File: config.mk
export PLATFORM = asap7
export DESIGN_NAME = axi_lite_mem_master
export DESIGN_NICKNAME = d
export VERILOG_FILES = /design/src/rtl/axi_lite_mem_master.sv
export SDC_FILE = /design/constraint.sdc
export NUM_CORES = 1
export LEC_CHECK = 0
export BUFFER_PORTS_ARGS = -buffer_cell BUFx2_ASAP7_75t_R
export CAP_MARGIN = 0
export CORE_ASPECT_RATIO = 0.7
export CORE_UTILIZATION = 48
export CORNER = TC
export CTS_CLUSTER_DIAMETER = 20
export DETAILED_ROUTE_END_ITERATION = 6
export GPL_TIMING_DRIVEN = 0
export PLACE_DENSITY = 0.78
export SETUP_SLACK_MARGIN = 2.0
export SYNTH_ARGS = -nofsm -noshare
export SYNTH_HDL_FRONTEND = slang
export SYNTH_SLANG_ARGS = --single-unit
File: constraint.sdc
# times in ps, capacitances in fF
create_clock -name clock -period 680 [get_ports clock]
set_clock_uncertainty 15 [all_clocks]
set_input_delay 34 -clock clock [delete_from_list [all_inputs] [get_ports clock]]
set_output_delay 34 -clock clock [all_outputs]
set_load 1 [all_outputs]
File: src/rtl/axi_lite_mem_master.sv
// Single-outstanding master: turns core load/store requests into AW/W/B and AR/R handshakes for the RAM slave.
// Define AXI_MASTER_PERF_EN to add load/store/stall performance counter outputs.
module axi_lite_mem_master #(
    parameter int unsigned ADDR_W = 32,
    parameter int unsigned DATA_W = 64,
    parameter int unsigned STRB_W = DATA_W / 8
) (
    input  logic              clock,
    input  logic              reset,
    input  logic              io_req_valid,
    output logic              io_req_ready,
    input  logic              io_req_wen,
    input  logic [ADDR_W-1:0] io_req_addr,
    input  logic [DATA_W-1:0] io_req_wdata,
    input  logic [STRB_W-1:0] io_req_wstrb,
    output logic              io_resp_valid,
    output logic [DATA_W-1:0] io_resp_rdata,
    output logic              io_busy,
    output logic [ADDR_W-1:0] io_awaddr,
    output logic              io_awvalid,
    input  logic              io_awready,
    output logic [DATA_W-1:0] io_wdata,
    output logic [STRB_W-1:0] io_wstrb,
    output logic              io_wvalid,
    input  logic              io_wready,
    input  logic              io_bvalid,
    output logic [ADDR_W-1:0] io_araddr,
    output logic              io_arvalid,
    input  logic              io_arready,
    input  logic [DATA_W-1:0] io_rdata
`ifdef AXI_MASTER_PERF_EN
   ,output logic [31:0]       io_perf_rd_cnt,
    output logic [31:0]       io_perf_wr_cnt,
    output logic [31:0]       io_perf_stall_cnt
`endif
);

    typedef enum logic [2:0] {
        IDLE,
        RD_ADDR,
        RD_DATA,
        WR_REQ,
        WR_RESP,
        DONE
    } state_t;

    state_t              state_q, state_d;
    logic [ADDR_W-1:0]   addr_q, addr_d;
    logic [DATA_W-1:0]   wdata_q, wdata_d;
    logic [STRB_W-1:0]   wstrb_q, wstrb_d;
    logic                aw_done_q, aw_done_d;
    logic                w_done_q, w_done_d;
    logic [DATA_W-1:0]   rdata_q, rdata_d;

    always_ff @(posedge clock or posedge reset) begin
        if (reset) begin
            state_q   <= IDLE;
            addr_q    <= '0;
            wdata_q   <= '0;
            wstrb_q   <= '0;
            aw_done_q <= 1'b0;
            w_done_q  <= 1'b0;
            rdata_q   <= '0;
        end else begin
            state_q   <= state_d;
            addr_q    <= addr_d;
            wdata_q   <= wdata_d;
            wstrb_q   <= wstrb_d;
            aw_done_q <= aw_done_d;
            w_done_q  <= w_done_d;
            rdata_q   <= rdata_d;
        end
    end

    always_comb begin
        state_d       = state_q;
        addr_d        = addr_q;
        wdata_d       = wdata_q;
        wstrb_d       = wstrb_q;
        aw_done_d     = aw_done_q;
        w_done_d      = w_done_q;
        rdata_d       = rdata_q;
        io_req_ready  = 1'b0;
        io_arvalid    = 1'b0;
        io_awvalid    = 1'b0;
        io_wvalid     = 1'b0;
        io_resp_valid = 1'b0;

        case (state_q)
            IDLE: begin
                io_req_ready = 1'b1;
                if (io_req_valid) begin
                    addr_d    = io_req_addr;
                    wdata_d   = io_req_wdata;
                    wstrb_d   = io_req_wstrb;
                    aw_done_d = 1'b0;
                    w_done_d  = 1'b0;
                    state_d   = io_req_wen ? WR_REQ : RD_ADDR;
                end
            end
            RD_ADDR: begin
                io_arvalid = 1'b1;
                if (io_arready) begin
                    state_d = RD_DATA;
                end
            end
            RD_DATA: begin
                // Slave presents read data exactly one cycle after the AR handshake.
                rdata_d = io_rdata;
                state_d = DONE;
            end
            WR_REQ: begin
                io_awvalid = !aw_done_q;
                io_wvalid  = !w_done_q;
                if (io_awvalid && io_awready) begin
                    aw_done_d = 1'b1;
                end
                if (io_wvalid && io_wready) begin
                    w_done_d = 1'b1;
                end
                if (aw_done_d && w_done_d) begin
                    state_d = WR_RESP;
                end
            end
            WR_RESP: begin
                if (io_bvalid) begin
                    rdata_d = '0;
                    state_d = DONE;
                end
            end
            DONE: begin
                io_resp_valid = 1'b1;
                state_d       = IDLE;
            end
            default: begin
                state_d = IDLE;
            end
        endcase
    end

    assign io_busy       = (state_q != IDLE) || io_req_valid;
    assign io_awaddr     = addr_q;
    assign io_araddr     = addr_q;
    assign io_wdata      = wdata_q;
    assign io_wstrb      = wstrb_q;
    assign io_resp_rdata = rdata_q;

`ifdef AXI_MASTER_PERF_EN
    logic        wen_q;
    logic [31:0] rd_cnt_q, wr_cnt_q, stall_cnt_q;

    always_ff @(posedge clock or posedge reset) begin
        if (reset) begin
            wen_q       <= 1'b0;
            rd_cnt_q    <= '0;
            wr_cnt_q    <= '0;
            stall_cnt_q <= '0;
        end else begin
            if (state_q == IDLE && io_req_valid) begin
                wen_q <= io_req_wen;
            end
            if (state_q == DONE && !wen_q) begin
                rd_cnt_q <= rd_cnt_q + 32'd1;
            end
            if (state_q == DONE && wen_q) begin
                wr_cnt_q <= wr_cnt_q + 32'd1;
            end
            if (io_busy) begin
                stall_cnt_q <= stall_cnt_q + 32'd1;
            end
        end
    end

    assign io_perf_rd_cnt    = rd_cnt_q;
    assign io_perf_wr_cnt    = wr_cnt_q;
    assign io_perf_stall_cnt = stall_cnt_q;
`endif

endmodule

== After elaboration in Yosys (flattened, before gate mapping) ==
Cells that the tools add are included.
Storage, ports and cells
  bits in registers: 173
  bits of input ports: 176
Cells by class
  equal/unequal tests: 9
  muxes and demuxes: 20
  reductions and logical operators: 14
Operator list (count)
  case mux 64 bit (2 select lines): 1
  2-to-1 mux 64 bit: 1
  case mux 3 bit (5 select lines): 1
  2-to-1 mux 3 bit: 4
  2-to-1 mux 1 bit: 10
  != test 2 bit (second input constant): 4
  == test 3 x 2 -> 1 bit (second input constant): 2
  == test 3 bit (second input constant): 2
  AND reduction 2 bit: 3
  case mux 1 bit (2 select lines): 2
  AND reduction 4 bit: 1
  nonzero test 2 bit: 2
  == test 3 x 1 -> 1 bit (second input constant): 1
  logical AND 1 bit: 3
  zero test 3 bit: 1
  nonzero test 3 bit: 1
  zero test 1 bit: 2
  2-to-1 mux 2 bit: 1
  logical OR 1 bit: 1

== Longest topological paths before layout ==
  depth in word-level cells: 7
  gate-level depth with buffers: 8
  depth with buffers taken out: 4

== Worst setup path after synthesis ==
OpenSTA, ideal clock, no wires.
  kind: reg-to-reg
  from: reg state_q[1]
  to: reg wdata_q[0], in the netlist io_wdata[0]
  library setup time: 18.8 ps
  arrival time: 216.4 ps
  data required time: 646.2 ps
  slack: 429.8 ps
  cell stages (with the launch flop): 9
  path buffers: 4
  clock period less this slack: 250.2 ps
  path through: DFFASRHQNx1 > BUFx6f > AND3x1 > BUFx6f > NAND2x2 > BUFx12f > BUFx6f > OR2x2 > OA21x2
Between the ends
  cells in the longest elaborated chain, start to end: 2
Ends and longest elaborated chain
  start, declared: RTL line 47  | state_t state_q, state_d;
  start signal, assigned: RTL line 65  | state_q <= state_d;
  zero test 3 bit: RTL line 89  | case (state_q)
  AND reduction 2 bit (no line)
  end signal, assigned: RTL line 67  | wdata_q <= wdata_d;
  end, declared: RTL line 49  | logic [DATA_W-1:0] wdata_q, wdata_d;
No other way between the ends.
A chain may end at the register's enable or synchronous reset.

== Final worst setup path ==
  from: reg state_q[0]
  to: out io_awvalid
Between the ends
  cells in the longest elaborated chain, start to end: 2
Ends and longest elaborated chain
  == test 3 x 2 -> 1 bit: RTL line 89
  2-to-1 mux 1 bit: RTL line 89
  end, declared: RTL line 20  | output logic io_awvalid,
No other way between the ends.

==> impl_metrics.toml <==
[status]
status = "completed"

[sta]
fmax_mhz = 3010
setup-violations-final = 0
fin_tns_setup_ps = 0
worst_pin_slew_ps = 187
fin_crit_sh_pct = 48.9
slew_violations = 0
rsz0062_at_grt = "no"
period_needed_ps = 332
relSlewSlack_pct = 41.5
hold_viol_final = 0

[floorplan]
start_util_pct = 48.4
fp.dieW_um = 20.2
rows = 47
dieArea_um2 = 299
die_h_um = 14.8
core_area_um2 = 231
num_io_pins = 382

[finish]
postLayoutCellArea_um2 = 189
layout_commonest_cell = "BUFx2"
drive_gt1_share_pct = 69.0
synthToLayoutAreaGrowth_pct = 69.3
finalCoreUtilization_pct = 82.0
antennaDiodeCount = 0
final_cell_mix = "BUFx2 (885), INVx1 (173), DFFASRHQNx1 (173), TIEHIx1 (173)"
final_nets = 1923

[worst_setup_path]
crit_path_end_kind = "output pin"
reg2reg_to = "io_resp_rdata[32]"
worstPathMaxFanout = 10
critPathCapture = "io_awvalid"
regToRegStartpoint = "state_q[1]"
required_ps = 631
critical_path_class = "reg -> out"
crit_path_start = "state_q[0]"
start_kind = "flip-flop"
rrSetupSlack_ps = 368
rr_worst_depth = 7
crit_arrival_ps = 283

[power_and_ir_drop]
power.leakage_nw = 148
combPwrFrac_pct = 52.4
clockPowerShare_pct = 15.2
p_sw_w = 0.000559
pwr-share-seq_pct = 32.4
report.power.total_w = 0.00169
p_per_area_mw_per_mm2 = 8940
power.internal_w = 0.00113
p_sw_share_pct = 33.1
peakVddDrop_uv = 2640

[clocking]
clock_latency_ps = 84
cts_buffer_depth = 2
postCtsSetupBuffers = 0
ctsHoldBuffers = 282
cts_buffers = 17
cts_resized = 0
cts_sinks = 173
clk_pin_slew_ps = 19
cts_tree = "built"
cts_max_level = 4
clockRootBuffer = "BUFx4"

[detailed_routing]
finalWirelength_um = 3840
final_antenna_net_count = 0
wire_per_inst_um = 2.07
vias_per_cell = 6.15
drc = 0
vias = 11400
drt_iter0_drc = 272
firstDrtPassIters = 4

[synth]
ys_seq_area_share_pct = 58.6
synth-seq-cells = 173
synth_cells = 723
netlist_area_um2 = 112
synth_warnings = 1
yosysUniqueCellTypes = 23
synth.avg_cell_area_um2 = 0.155

[placed_design]
portBuffers = 381
routabilityCongestion = 0.599
dpl-instance-area_um2 = 151
dp_hpwl_um = 2230

[global_route]
grt_max_degree = 52
grt_pass1_vias = 9792
grt-ovfl-total = 0
grt_pass1_wl_um = 5040
grt_usage_pct = 13.5

[worst_hold_path]
hold_path.class = "in -> reg"

[run]
maxCapViolCount = 0
## stage by stage
stage / cells / hold WS (ps) / setup WS [ps]
2_1_floorplan: 895 / 26.9 / 159
3_3_place_gp: 1370 / 44.2 / 21.0
3_5_place_dp: 1373 / 44.4 / 406
4_1_cts: 1687 / -31.4 / 349
5_1_grt: 1854 / -1.65 / 338
6_report: 1854 / 4.04 / 348
## cell type report
| cell class | count | area, µm² |
|---|---|---|
| plain buffers | 71 | 6.40 |
| clock buffers | 22 | 4.30 |
| clock inverters | 10 | 1.14 |
| fillers | 842 | 41.7 |
| inverters | 174 | 7.65 |
| multi-input cells | 304 | 32.2 |
| flip-flops and latches | 173 | 65.6 |
| well taps | 94 | 2.74 |
| tie cells | 173 | 7.57 |
| repair buffers | 833 | 61.7 |
## layer usage
metal / vias to the layer above / global-route usage, % / wire length, µm
M5: 0 / 5.74 / 250
M1: 4067 / - / -
M2: 5861 / 27.5 / 1070
M3: 1198 / 26.9 / 1930
M6: 0 / 0 / 0
M4: 273 / 6.56 / 589
M7: - / 0 / 0
## registers in the layout, summed over array words and instances (netlist names)
register       count
aw_done_q          1
io_araddr         32
io_resp_rdata     64
io_wdata          64
io_wstrb           8
state_q            3
w_done_q           1
## cell families (layout without fill, tap and decap cells)
group	after synthesis	after routing	share of synthesized area, %
flops	173	173	58.6
other cells	1	173	0.0391
simple gates	124	124	9.88
compound gates	180	180	18.9
buf+inv	245	1110	12.5
## worst min path at each step
stage	from	to	slack [ps]	cells after the start
after global placement	io_rdata[32]	io_resp_rdata[32]	44	2
after global routing	io_rdata[13]	io_resp_rdata[13]	-2	5
after detailed placement	io_rdata[43]	io_resp_rdata[43]	44	2
after CTS	io_req_wdata[56]	io_wdata[56]	-31	3
final	io_rdata[18]	io_resp_rdata[18]	4	5
after floorplan	io_awready	aw_done_q	27	1
## power groups by stage
stage,combinational [W],sequential (W),clock (W)
floorplan,0.000489,0.000548,0
global placement,0.000741,0.000552,0
detailed placement,0.000751,0.000550,0
CTS,0.000838,0.000544,0.000257
global route,0.000919,0.000552,0.000268
finish,0.000887,0.000548,0.000257
## critical path: stages, from the launching register on
cell and delay [ps]:
DFFASRHQNx1 61, BUFx6f 26, INVx1 24, AND3x1 40, AND2x2 25, BUFx2 20
## synthesized netlist by cell type (all sizes together)
master / n / area, µm²
NOR2: 2 / 0.175
OA21: 105 / 10.7
OR4: 1 / 0.102
NAND2: 1 / 0.146
AND2: 6 / 0.583
OA211: 1 / 0.117
OR3: 1 / 0.0875
AO22: 65 / 9.40
TIEHI: 1 / 0.0437
DFFASRHQN: 173 / 65.6
OR2: 105 / 9.19
INV: 174 / 7.61
AND3: 7 / 0.612
OAI21: 2 / 0.233
BUF: 71 / 6.40
AO21: 6 / 0.525
NOR3: 1 / 0.160
AOI22: 1 / 0.146
No activity file was read; power rests on OpenSTA's default activity.
